File: src/rtl/serial_add_sub_if.sv
// serial_add_sub_if
// Handshake and operand/result bundle for the bit-serial adder/subtractor.
//   start, sub, A, B              : requester -> adder (operation request)
//   busy, done, Sum, C_out,
//   overflow                      : adder -> requester (status and result)
// The master modport is the requester side; the slave modport is the adder.
interface serial_add_sub_if #(
  parameter int WIDTH = 8
);
  logic             start;
  logic             sub;
  logic [WIDTH-1:0] A;
  logic [WIDTH-1:0] B;
  logic             busy;
  logic             done;
  logic [WIDTH-1:0] Sum;
  logic             C_out;
  logic             overflow;

  modport master (
    output start, sub, A, B,
    input  busy, done, Sum, C_out, overflow
  );

  modport slave (
    input  start, sub, A, B,
    output busy, done, Sum, C_out, overflow
  );
endinterface

File: src/rtl/serial_add_sub.sv
// serial_add_sub
// Bit-serial adder/subtractor: one full-adder cell plus a carry flip-flop
// process the WIDTH-bit operands LSB first, one bit per clock.
// Ports:
//   clk  : rising-edge clock
//   rst  : synchronous active-high reset (wins over start, aborts a run)
//   bus  : serial_add_sub_if.slave
//          start/sub/A/B sampled only in IDLE;
//          busy high during RUN, done a one-cycle pulse in DONE;
//          Sum/C_out/overflow held until the next accepted start.
// Subtraction is A + ~B + 1: B is inverted at capture and the carry
// flip-flop is preloaded with 1, so C_out reads as NOT borrow.
module serial_add_sub #(
  parameter int WIDTH = 8,
  parameter int CW    = $clog2(WIDTH + 1)
) (
  input logic            clk,
  input logic            rst,
  serial_add_sub_if.slave bus
);

  typedef enum logic [1:0] {
    IDLE = 2'd0,
    RUN  = 2'd1,
    DONE = 2'd2
  } state_t;

  state_t           state_r;
  logic [WIDTH-1:0] a_sh_r;
  logic [WIDTH-1:0] b_sh_r;
  logic [WIDTH-1:0] sum_r;
  logic             carry_r;
  logic [CW-1:0]    count_r;
  logic             busy_r;
  logic             done_r;
  logic             cout_r;
  logic             ovf_r;

  logic             s_s;
  logic             c_s;
  logic             last_s;

  // Carry of a full adder.
  function automatic logic maj3(input logic x, input logic y, input logic z);
    return (x & y) | (x & z) | (y & z);
  endfunction

  // Single full-adder cell on the current LSBs and detection of the MSB step.
  always_comb begin
    s_s    = a_sh_r[0] ^ b_sh_r[0] ^ carry_r;
    c_s    = maj3(a_sh_r[0], b_sh_r[0], carry_r);
    last_s = (count_r == CW'(WIDTH - 1));
  end

  // Control FSM and serial datapath with registered status outputs.
  always_ff @(posedge clk) begin
    if (rst) begin
      state_r <= IDLE;
      a_sh_r  <= '0;
      b_sh_r  <= '0;
      sum_r   <= '0;
      carry_r <= 1'b0;
      count_r <= '0;
      busy_r  <= 1'b0;
      done_r  <= 1'b0;
      cout_r  <= 1'b0;
      ovf_r   <= 1'b0;
    end else begin
      case (state_r)
        IDLE: begin
          done_r <= 1'b0;
          if (bus.start) begin
            a_sh_r  <= bus.A;
            b_sh_r  <= bus.sub ? ~bus.B : bus.B;
            carry_r <= bus.sub;
            count_r <= '0;
            sum_r   <= '0;
            busy_r  <= 1'b1;
            state_r <= RUN;
          end else begin
            busy_r  <= 1'b0;
            state_r <= IDLE;
          end
        end
        RUN: begin
          sum_r   <= {s_s, sum_r[WIDTH-1:1]};
          a_sh_r  <= {1'b0, a_sh_r[WIDTH-1:1]};
          b_sh_r  <= {1'b0, b_sh_r[WIDTH-1:1]};
          carry_r <= c_s;
          if (last_s) begin
            // carry_r here is still the carry into the MSB.
            cout_r  <= c_s;
            ovf_r   <= carry_r ^ c_s;
            busy_r  <= 1'b0;
            done_r  <= 1'b1;
            state_r <= DONE;
          end else begin
            // Counter stops at WIDTH-1, so it never wraps.
            count_r <= count_r + CW'(1);
          end
        end
        DONE: begin
          done_r  <= 1'b0;
          state_r <= IDLE;
        end
        default: begin
          busy_r  <= 1'b0;
          done_r  <= 1'b0;
          state_r <= IDLE;
        end
      endcase
    end
  end

  assign bus.busy     = busy_r;
  assign bus.done     = done_r;
  assign bus.Sum      = sum_r;
  assign bus.C_out    = cout_r;
  assign bus.overflow = ovf_r;

endmodule
File: src/flat_wrapper.sv
// flat-port wrapper written by rule: the top's interface ports become plain ports
module serial_add_sub_flat 
#(
  parameter int WIDTH = 8,
  parameter int CW    = $clog2(WIDTH + 1)
)
  (clk, rst, bus_start, bus_sub, bus_A, bus_B, bus_busy, bus_done, bus_Sum, bus_C_out, bus_overflow);
  serial_add_sub_if #(.WIDTH(WIDTH)) bus_i ();
  input logic clk;
  input logic rst;
  input wire logic [$bits(bus_i.start)-1:0] bus_start;
  input wire logic [$bits(bus_i.sub)-1:0] bus_sub;
  input wire logic [$bits(bus_i.A)-1:0] bus_A;
  input wire logic [$bits(bus_i.B)-1:0] bus_B;
  output wire logic [$bits(bus_i.busy)-1:0] bus_busy;
  output wire logic [$bits(bus_i.done)-1:0] bus_done;
  output wire logic [$bits(bus_i.Sum)-1:0] bus_Sum;
  output wire logic [$bits(bus_i.C_out)-1:0] bus_C_out;
  output wire logic [$bits(bus_i.overflow)-1:0] bus_overflow;
  assign bus_i.start = bus_start;
  assign bus_i.sub = bus_sub;
  assign bus_i.A = bus_A;
  assign bus_i.B = bus_B;
  assign bus_busy = bus_i.busy;
  assign bus_done = bus_i.done;
  assign bus_Sum = bus_i.Sum;
  assign bus_C_out = bus_i.C_out;
  assign bus_overflow = bus_i.overflow;
  serial_add_sub #(.WIDTH(WIDTH), .CW(CW)) u_core (.clk(clk), .rst(rst), .bus(bus_i));
endmodule
File: config.mk
export PLATFORM = asap7
export DESIGN_NAME = serial_add_sub_flat
export DESIGN_NICKNAME = d
export VERILOG_FILES = /design/src/rtl/serial_add_sub_if.sv /design/src/rtl/serial_add_sub.sv /design/src/flat_wrapper.sv
export SDC_FILE = /design/constraint.sdc
export NUM_CORES = 1
export LEC_CHECK = 0
export BUFFER_PORTS_ARGS = -buffer_cell BUFx2_ASAP7_75t_R
export CELL_PAD_IN_SITES_DETAIL_PLACEMENT = 0
export CELL_PAD_IN_SITES_GLOBAL_PLACEMENT = 1
export CORE_AREA = 1 1 8.3 8.5
export CORNER = TC
export CTS_CLUSTER_SIZE = 8
export DETAILED_ROUTE_END_ITERATION = 10
export DIE_AREA = 0 0 9.3 9.5
export MAX_ROUTING_LAYER = M5
export PLACE_DENSITY_LB_ADDON = 0.15
export SETUP_SLACK_MARGIN = 15.0
export SYNTH_ARGS = -nofsm -noshare
export SYNTH_HDL_FRONTEND = slang
export SYNTH_SLANG_ARGS = --single-unit
File: constraint.sdc
# times in ps, capacitances in fF
create_clock -name clk -period 450 [get_ports clk]
set_input_delay 67.5 -clock clk [delete_from_list [all_inputs] [get_ports clk]]
set_output_delay 67.5 -clock clk [all_outputs]
set_load 3 [all_outputs]
==> metrics.txt, run 1 <==
CORE AREA 52.8 sq um; WP data required 501 ps; Avg WL per Cell 1.67 um; clock buffer depth 2; final wirelength 429 um; cts bufs inserted 5; period utilization 65.6%; top cells by count, synth DFFHQNx1 (35), INVx1 (23), NOR2x1 (12), OA211x2 (11), OA21x2 (11); Max Slew Vio Count 0; Worst slew margin 64.1%; Netlist cell types 28; layout cell share with drive strength beyond 1 39.4%; H-tree levels 2; DR pass1 iterations 3; GRT overflow 0; crit start category flop; root buf cell BUFx2; Critical Path AT 347 ps; n_diodes 0; min Tclk post-route 295 ps; starting density of the core 46.6%; end of the worst hold path u_core.carry_r; die height 9.50 um; Die ar. 88.4 sq um; register area share after synthesis 41.5%; Buffers on Ports 31; top-area cell type share of the netlist area 41.5%; max frequency 3390 MHz; Setup Total Neg Slack 0 ps; area grow syn2layout 14.3%; most frequent cell after synthesis DFFHQNx1; ys async rst share 0%; Starting DRT DRC Count 31; number of cell rows 27; CTS clk-pin slew, worst paths 31 ps; R2R cell count 5; pwr dens 6750 mW/mm^2; area of the mapped netlist 24.6 sq um; clock sinks 35; TritonCTS clock tree built; hpwl dp 312 um; CP endpoint kind flop; hold_buf cts 0; CTS resizes 0; Yosys warning total 1; DRC errors left 0; setup bufs post-CTS 0; Non-Filler Cell Area, Final 28.1 sq um; Critical Path Max Stage Delay 105 ps; Critical-path top delay cell DFFHQNx1; internal power 137 uW; Clk pwr share 27.3%; Synth area leader DFFHQNx1; Psw 52.9 uW; Top FF cell, synth DFFHQNx1; synthesized flop and latch total 35; Hold WC Path Type input port to flop; Final Skew 4.18 ps; syn_nets 195; via count 1,690; Final ANT Viol Nets 0; first-pass GRT wire length 714 um; Cells on Worst Hold Path 2; Reg-to-Reg End u_core.b_sh_r[1]; VDD IR max 0.00124 V; Cell Chain, Critical Path INVx1 -> NAND2x1 -> BUFx3 -> OAI22x1 -> OA21x2; kind of critical path flop to flop; DP Area 27.5 sq um; fin util 53.3%; Fin. Hold Viols 0; max_cap viols 0; gr usage total 8.22%; Syn Inst Count 174; Reg power frac 54.3%; Via-to-Cell Ratio 6.58; # IOs 32; worst hold start rst; Critical Path Fanout Max 12; status completed; leakage power 22.4 nW; Reg2Reg Setup Slack 155 ps; combinational power share 18.4%; nets 223; Sw Share 27.9%; unrepaired setup endpoints after global routing no; FF-to-FF Start u_core.state_r[0]; worst skew pair latency 51 ps; Worst Tran Pin Value 115 ps; largest cells by area after synthesis DFFHQNx1 (41%), OA211x2 (5.2%), XNOR2x2 (5.2%); vias in the first global route 1,624; final setup fails 0; largest net degree at the start of global routing 22; GPL Wtd Cong 0.503; Syn Area/Cell 0.141 sq um; Die Wd 9.30 um
==> metrics by stage <==
stage          power (mW)  setup WS, ps  hold WS (ps)  instances
3_5_place_dp        0.142           161          57.4        249
5_1_grt             0.195           143          47.3        257
6_report            0.190           155          49.5        257
2_1_floorplan       0.138           236          55.4        174
4_1_cts             0.191           155          47.2        257
3_3_place_gp        0.142           165          57.0        249
==> flip-flops by register name, indices dropped and copies added, names as in the netlist <==
| name | flops |
|---|---|
| u_core.bus.done | 1 |
| u_core.carry_r | 1 |
| u_core.bus.overflow | 1 |
| u_core.bus.C_out | 1 |
| u_core.a_sh_r | 8 |
| u_core.count_r | 4 |
| u_core.bus.busy | 1 |
| u_core.bus.Sum | 8 |
| u_core.b_sh_r | 8 |
| u_core.state_r | 2 |
==> cells by family after synthesis <==
logic type / share of synthesized area (%)
buf+inv: 9.01
compound gates: 30.2
simple gates: 11.9
fa+ha+maj: 0.830
xor+xnor: 6.52
flops: 41.5
==> worst max-delay path, delay by kind of cell (launching register included) <==
family / cells / cell delay [ps]
buf+inv: 2 / 87
compound gates: 2 / 43
simple gates: 1 / 56
flops: 1 / 105
==> power groups by stage <==
stage / registers (mW) / logic, mW / clock network (mW)
floorplan: 0.105 / 0.0321 / 0
global placement: 0.107 / 0.0345 / 0
detailed placement: 0.107 / 0.0351 / 0
CTS: 0.103 / 0.0352 / 0.0528
global route: 0.103 / 0.0368 / 0.0552
finish: 0.103 / 0.0350 / 0.0518
==> final cells by class <==
type,instances,area [sq um]
Inverter,24,1.06
Multi-Input combinational cell,103,12.2
Clock buffer,8,0.671
Tap cell,54,1.57
Sequential cell,35,10.2
Fill cell,290,24.6
Timing Repair Buffer,33,2.43
==> cells in the final DEF (no fill, tap or decap), drive strengths merged <==
cell type and count:
AOI21 2, NAND2 4, OR3 3, OA21 11, DFFHQN 35, AO32 9
OAI21 7, AND4 1, AND3 6, OR4 2, INV 24, OA22 1
BUF 41, AND2 3, FA 1, XNOR2 8, OA211 11, OAI22 7
AO21 6, NOR2 12, AOI211 7, XOR2 2
==> worst max path at each step <==
stage                      startpoint  slack, ps          endpoint
global placement    u_core.state_r[0]        165  u_core.b_sh_r[1]
floorplan           u_core.state_r[1]        236    u_core.carry_r
global route        u_core.state_r[0]        143  u_core.b_sh_r[4]
CTS                 u_core.state_r[0]        155  u_core.b_sh_r[1]
detailed placement  u_core.state_r[0]        161  u_core.b_sh_r[4]
finish              u_core.state_r[0]        155  u_core.b_sh_r[1]
==> per-layer routing <==
| layer | vias up | routed length (um) | part of all wire (%) | track usage [%] |
|---|---|---|---|---|
| M7 | - | 0 | 0 | - |
| M6 | 0 | 0 | 0 | - |
| M5 | 0 | 18 | 4.2 | 2.40 |
| M4 | 17 | 31 | 7.2 | 2.20 |
| M3 | 88 | 204 | 48 | 12.1 |
| M2 | 926 | 175 | 41 | 14.1 |
| M1 | 659 | - | - | - |
Note: power is estimated with default switching activity, not from simulation.
==> inputs of run 2 (changes only) <==
--- a/config.mk
+++ b/config.mk
@@ -8,11 +8,11 @@
 export BUFFER_PORTS_ARGS = -buffer_cell BUFx2_ASAP7_75t_R
 export CELL_PAD_IN_SITES_DETAIL_PLACEMENT = 0
 export CELL_PAD_IN_SITES_GLOBAL_PLACEMENT = 1
-export CORE_AREA = 1 1 8.3 8.5
+export CORE_AREA = 1 1 9 9.2
 export CORNER = TC
 export CTS_CLUSTER_SIZE = 8
 export DETAILED_ROUTE_END_ITERATION = 10
-export DIE_AREA = 0 0 9.3 9.5
+export DIE_AREA = 0 0 10 10.2
 export MAX_ROUTING_LAYER = M5
 export PLACE_DENSITY_LB_ADDON = 0.15
 export SETUP_SLACK_MARGIN = 15.0
==> constraint.sdc (replaced) <==
# times in ps, capacitances in fF
create_clock -name clk -period 255 [get_ports clk]
set_input_delay 38.25 -clock clk [delete_from_list [all_inputs] [get_ports clk]]
set_output_delay 38.25 -clock clk [all_outputs]
set_load 3 [all_outputs]
==> metrics.txt, run 2 (synthesis results as in run 1) <==
status completed; M2 WL 180 um (+2.9%); Die Wd 10 um (+7.5%); clock buffer depth 2 (unchanged); GRT overflow 0 (unchanged); Non-Filler Cell Area, Final 29.2 sq um (+4.0%); TritonCTS clock tree built; pwr dens 11,900 mW/mm^2 (+76%); DR pass1 iterations 2 (-1); fin cells 271 (+5.4%); Worst slew margin 68.7% (+4.6 points); DRC errors left 0 (unchanged); unrepaired setup endpoints after global routing no; die height 10.2 um (+7.4%); combinational power share 19.8% (+1.4 points); final setup fails 0 (unchanged); Cell Chain, Critical Path BUFx3 -> INVx1 -> OAI21x1 -> OA211x2 -> AOI211x1; Clk pwr share 28.7% (+1.4 points); final wirelength 435 um (+1.4%); internal power 248 uW (+81%); H-tree levels 2 (unchanged); vias in the first global route 1,709 (+5.2%); gr usage total 7.34% (-0.88 points); routed wl M4 27 um (-13%); Die ar. 102 sq um (+15%); period utilization 90.4% (+25 points); hold slack 18.6 ps (-30.9 ps); clock sinks 35 (unchanged); crit path buf inv count 2 (unchanged); kind of critical path flop to flop; CTS clk-pin slew, worst paths 38 ps (+7 ps); Critical Path Max Stage Delay 62 ps (-43 ps); crit start category flop; min Tclk post-route 230 ps (-64.8 ps); Reg power frac 51.6% (-2.7 points); leakage power 23.9 nW (+6.7%); max_cap viols 0 (unchanged); number of cell rows 30 (+11%); n_diodes 0 (unchanged); Sw Share 28.8% (+0.88 points); Final Skew 5.71 ps (+1.54 ps); CORE AREA 64.3 sq um (+22%); root buf cell BUFx2; nets 231 (+3.6%); via count 1,657 (-2.0%); Critical Path AT 268 ps (-78 ps); first-pass GRT wire length 734 um (+2.8%); Hold WC Path Type input port to flop; VDD IR max 0.00365 V (+190%); Avg WL per Cell 1.61 um (-3.8%); max frequency 4340 MHz (+28%); commonest non-fill, non-tap cell in the layout BUFx2; worst slack, placed 22.9 ps (-138 ps); Max Slew Vio Count 0 (unchanged); layout cell share with drive strength beyond 1 42.2% (+2.8 points); worst skew pair latency 53 ps (+2 ps); setup ws final 24.5 ps (-130 ps); Buffers on Ports 31 (unchanged); critical path's top delay family buffers and inverters; Critical Path Fanout Max 9 (-3); Filler Cells Inserted 357 (+23%); largest net degree at the start of global routing 22 (unchanged); WP data required 293 ps (-209 ps); commonest non-fill, non-tap cells in the layout BUFx2 (36), DFFHQNx1 (35), INVx1 (23); Critical-path top delay cell DFFHQNx1; Fin. Hold Viols 0 (unchanged); area grow syn2layout 18.9%; starting density of the core 38.3% (-8.4 points); Worst Tran Pin Value 100 ps (-14.7 ps); GPL Wtd Cong 0.536 (+6.6%); hpwl dp 323 um (+3.4%); DP Area 28.2 sq um (+2.5%); cts bufs inserted 5 (unchanged); Setup Total Neg Slack 0 ps (unchanged); Starting DRT DRC Count 12 (-61%); # IOs 32 (unchanged); CP endpoint kind flop; Final ANT Viol Nets 0 (unchanged); M3 wire len 210 um (+2.9%); Psw 100 uW (+89%); Via-to-Cell Ratio 6.11 (-7.0%); Placed Cells 261 (+4.8%)
==> run 2: area by class of cell <==
cell class | count | area [sq um] | share of cell area (%)
sequential | 35 | 10.2 | 34.9
multi-input combinational | 103 | 12.2 | 41.8
timing repair buffer | 41 | 3.25 | 11.1
clock inverter | 2 | 0.175 | 0.598
tap | 60 | 1.75 | 5.98
clock buffer | 6 | 0.569 | 1.94
inverter | 24 | 1.06 | 3.64
==> run 2: timing repair <==
action	in CTS	in global routing
hold buffers	0	0
gates cloned	0	0
setup buffers	2	0
endpoints found under the setup margin	3	6
resized for setup	0	1
pin swaps	0	0
==> run 2: power groups by stage <==
stage                     Sequential (mW)  Clock (mW)  Combinational [mW]
final                               0.180      0.0999              0.0689
after global routing                0.180       0.106              0.0724
after CTS                           0.180       0.102              0.0691
after detailed placement            0.187           0              0.0661
after global placement              0.187           0              0.0656
after floorplan                     0.186           0              0.0566
==> run 2: metal layers <==
layer | track usage (%) | vias up | part of all wire (%)
M6 | - | 0 | 0
M1 | - | 675 | -
M3 | 11.6 | 66 | 48
M7 | - | - | 0
M4 | 2.12 | 20 | 6.2
M5 | 1.71 | 0 | 3.9
M2 | 11.9 | 896 | 41
==> run 2: worst register-to-register path: cells and delay by family, from the launching register on <==
family	cells	stage delay, ps
buffers and inverters	2	80
AOI/OAI and AO/OA	3	75
DFF	1	62
==> run 2: final timing paths <==
| kind | from | to | slack [ps] | depth (start not counted) |
|---|---|---|---|---|
| worst max-delay path | u_core.state_r[1] | u_core.a_sh_r[5] | 25 | 5 |
| worst min-delay path | bus_A[0] | u_core.a_sh_r[0] | 19 | 4 |
| worst max register to register | u_core.state_r[1] | u_core.a_sh_r[5] | 25 | 5 |
| worst min register to register | u_core.a_sh_r[6] | u_core.a_sh_r[6] | 57 | 1 |
==> run 2: per-stage QoR <==
stage               utilization [%]  power, mW
global route                   45.5      0.359
CTS                            45.4      0.351
finish                         45.5      0.349
floorplan                         -      0.243
global placement               43.8      0.253
detailed placement             43.8      0.253
==> inputs of run 3 (changes only) <==
--- a/config.mk
+++ b/config.mk
@@ -14,7 +14,7 @@
 export DETAILED_ROUTE_END_ITERATION = 10
 export DIE_AREA = 0 0 10 10.2
 export MAX_ROUTING_LAYER = M5
-export PLACE_DENSITY_LB_ADDON = 0.15
+export PLACE_DENSITY_LB_ADDON = 0.3
 export SETUP_SLACK_MARGIN = 15.0
 export SYNTH_ARGS = -nofsm -noshare
 export SYNTH_HDL_FRONTEND = slang
==> metrics.txt, run 3 (synthesis results as in run 1) <==
Reg2Reg Setup Slack 22 ps (-2 ps); H-tree levels 2 (unchanged); period utilization 91.2% (+0.86 points); gr usage total 7.50% (+0.16 points); starting density of the core 38.3% (unchanged); max frequency 4300 MHz (-0.94%); Critical-path top delay cell DFFHQNx1; CTS clk-pin slew, worst paths 37 ps (-2 ps); n_diodes 0 (unchanged); via count 1,608 (-3.0%); Sw Share 28.8% (+0.030 points); M3 wire len 202 um (-3.8%); GPL Wtd Cong 0.526 (-2.0%); CP endpoint kind flop; status completed; final wirelength 425 um (-2.3%); first-pass GRT wire length 744 um (+1.4%); Psw 99.7 uW (-0.50%); combinational power share 19.2% (-0.6 points); number of cell rows 30 (unchanged); area of the multi-input gates 12.2 sq um (unchanged); routed wl M4 30 um (+11%); cts bufs inserted 5 (unchanged); Die Wd 10 um (unchanged); commonest non-fill, non-tap cell in the layout BUFx2; Worst Tran Pin Value 99.8 ps (-0.352 ps); Max Slew Vio Count 0 (unchanged); Setup Total Neg Slack 0 ps (unchanged); crit path launch u_core.state_r[0]; # IOs 32 (unchanged); fin util 45.2% (-0.32 points); area grow syn2layout 18.1%; DRC errors left 0 (unchanged); M2 WL 174 um (-3.3%); pwr dens 11,900 mW/mm^2 (about the same); end of the worst hold path u_core.a_sh_r[7]; Cell Chain, Critical Path AND3x4 -> AO21x2 -> BUFx3 -> NOR2x1 -> OA21x2; hold slack 17.7 ps (-0.904 ps); DP Area 28.2 sq um (+0.31%); VDD IR max 0.00290 V (-21%); Hold WC Path Type input port to flop; unrepaired setup endpoints after global routing no; R2R cell count 5 (unchanged); kind of critical path flop to flop; CORE AREA 64.3 sq um (unchanged); Die ar. 102 sq um (unchanged); final setup fails 0 (unchanged); Reg-to-Reg End u_core.b_sh_r[3]; Worst slew margin 68.8% (+0.11 points); highest routed layer M5; root buf cell BUFx2; crit start category flop; Non-Filler Cell Area, Final 29.0 sq um (-0.70%); FF-to-FF Start u_core.state_r[0]; layout cell share with drive strength beyond 1 41.9% (-0.28 points); clock buffer depth 2 (unchanged); internal power 247 uW (-0.64%); Filler Cells Inserted 349 (-2.2%); clock sinks 35 (unchanged); Starting DRT DRC Count 52 (+40); GRT overflow 0 (unchanged); crit path buf inv count 1 (-1); leakage power 23.6 nW (-1.3%); Reg power frac 52.0% (+0.4 points); nets 230 (-0.43%); die height 10.2 um (unchanged); Fin. Hold Viols 0 (unchanged); commonest non-fill, non-tap cells in the layout BUFx2 (36), DFFHQNx1 (35), INVx1 (23); register area 10.2 sq um (unchanged); largest net degree at the start of global routing 22 (unchanged); Cells on Worst Hold Path 4 (unchanged); Final ANT Viol Nets 0 (unchanged); WP data required 296 ps (+3 ps); max_cap viols 0 (unchanged); worst skew pair latency 53 ps (about the same); hpwl dp 318 um (-1.5%); TritonCTS clock tree built; min Tclk post-route 233 ps (+2.18 ps); Critical Path Max Stage Delay 69 ps (+8 ps); Final Skew 5.40 ps (-0.314 ps); Clk pwr share 28.9% (+0.2 points); Buffers on Ports 31 (unchanged); Critical Path Fanout Max 12 (+3); setup bufs post-CTS 0 (-2); worst hold start bus_A[7]; DR pass1 iterations 4 (+2); Critical Path AT 274 ps (+6 ps); critical path's top delay family flip-flops; Via-to-Cell Ratio 5.96 (-2.6%); Avg WL per Cell 1.57 um (-1.9%); vias in the first global route 1,683 (-1.5%)
-- run 3: cell count changes in the layout (fill, tap and decap cells not counted), sizes merged --
cell | previous run | this run
BUF | 47 | 46
-- run 3: cell type report --
class / instances / share of cell area, %
repair buffers: 40 / 10.5
clock buffers: 6 / 1.96
well taps: 60 / 6.02
multi-input cells: 103 / 42.1
clock inverters: 2 / 0.602
flip-flops and latches: 35 / 35.1
inverters: 24 / 3.66
-- run 3: stage by stage --
stage	power, mW	std cells	setup slack (ps)
after floorplan	0.243	174	40.5
after global placement	0.253	262	31.0
after detailed placement	0.254	262	23.5
after CTS	0.349	270	19.0
after global routing	0.357	270	15.6
final	0.346	270	22.3
-- run 3: tightest hold or removal path, cell delays in order --
cell and delay [ps]:
BUFx2 16, NAND2x1 11, OA21x2 18, NOR2x1 8
-- run 3: how the worst max path moves through the flow --
stage,to,slack (ps),cells past startpoint
floorplan,u_core.carry_r,41,6
global placement,u_core.b_sh_r[3],31,5
detailed placement,u_core.b_sh_r[1],23,5
CTS,u_core.b_sh_r[1],19,5
global route,u_core.b_sh_r[3],16,5
finish,u_core.b_sh_r[3],22,5
-- run 3: power groups by stage --
stage,Clock [mW],Sequential [mW],Combinational (mW)
after global placement,0,0.187,0.0659
final,0.100,0.180,0.0664
after global routing,0.107,0.181,0.0702
after floorplan,0,0.186,0.0566
after detailed placement,0,0.187,0.0665
after CTS,0.102,0.180,0.0668
-- run 3: what timing repair did --
action,in CTS,in global routing
hold buffers,0,0
hold endpoints to repair,0,0
resized for setup,0,1
setup endpoints to repair,0,7
-- run 3: metal layers --
metal / up-vias / GRT usage, %
M5: 0 / 1.97
M7: - / -
M6: 0 / -
M2: 855 / 12.1
M3: 62 / 11.4
M1: 673 / -
M4: 18 / 2.60
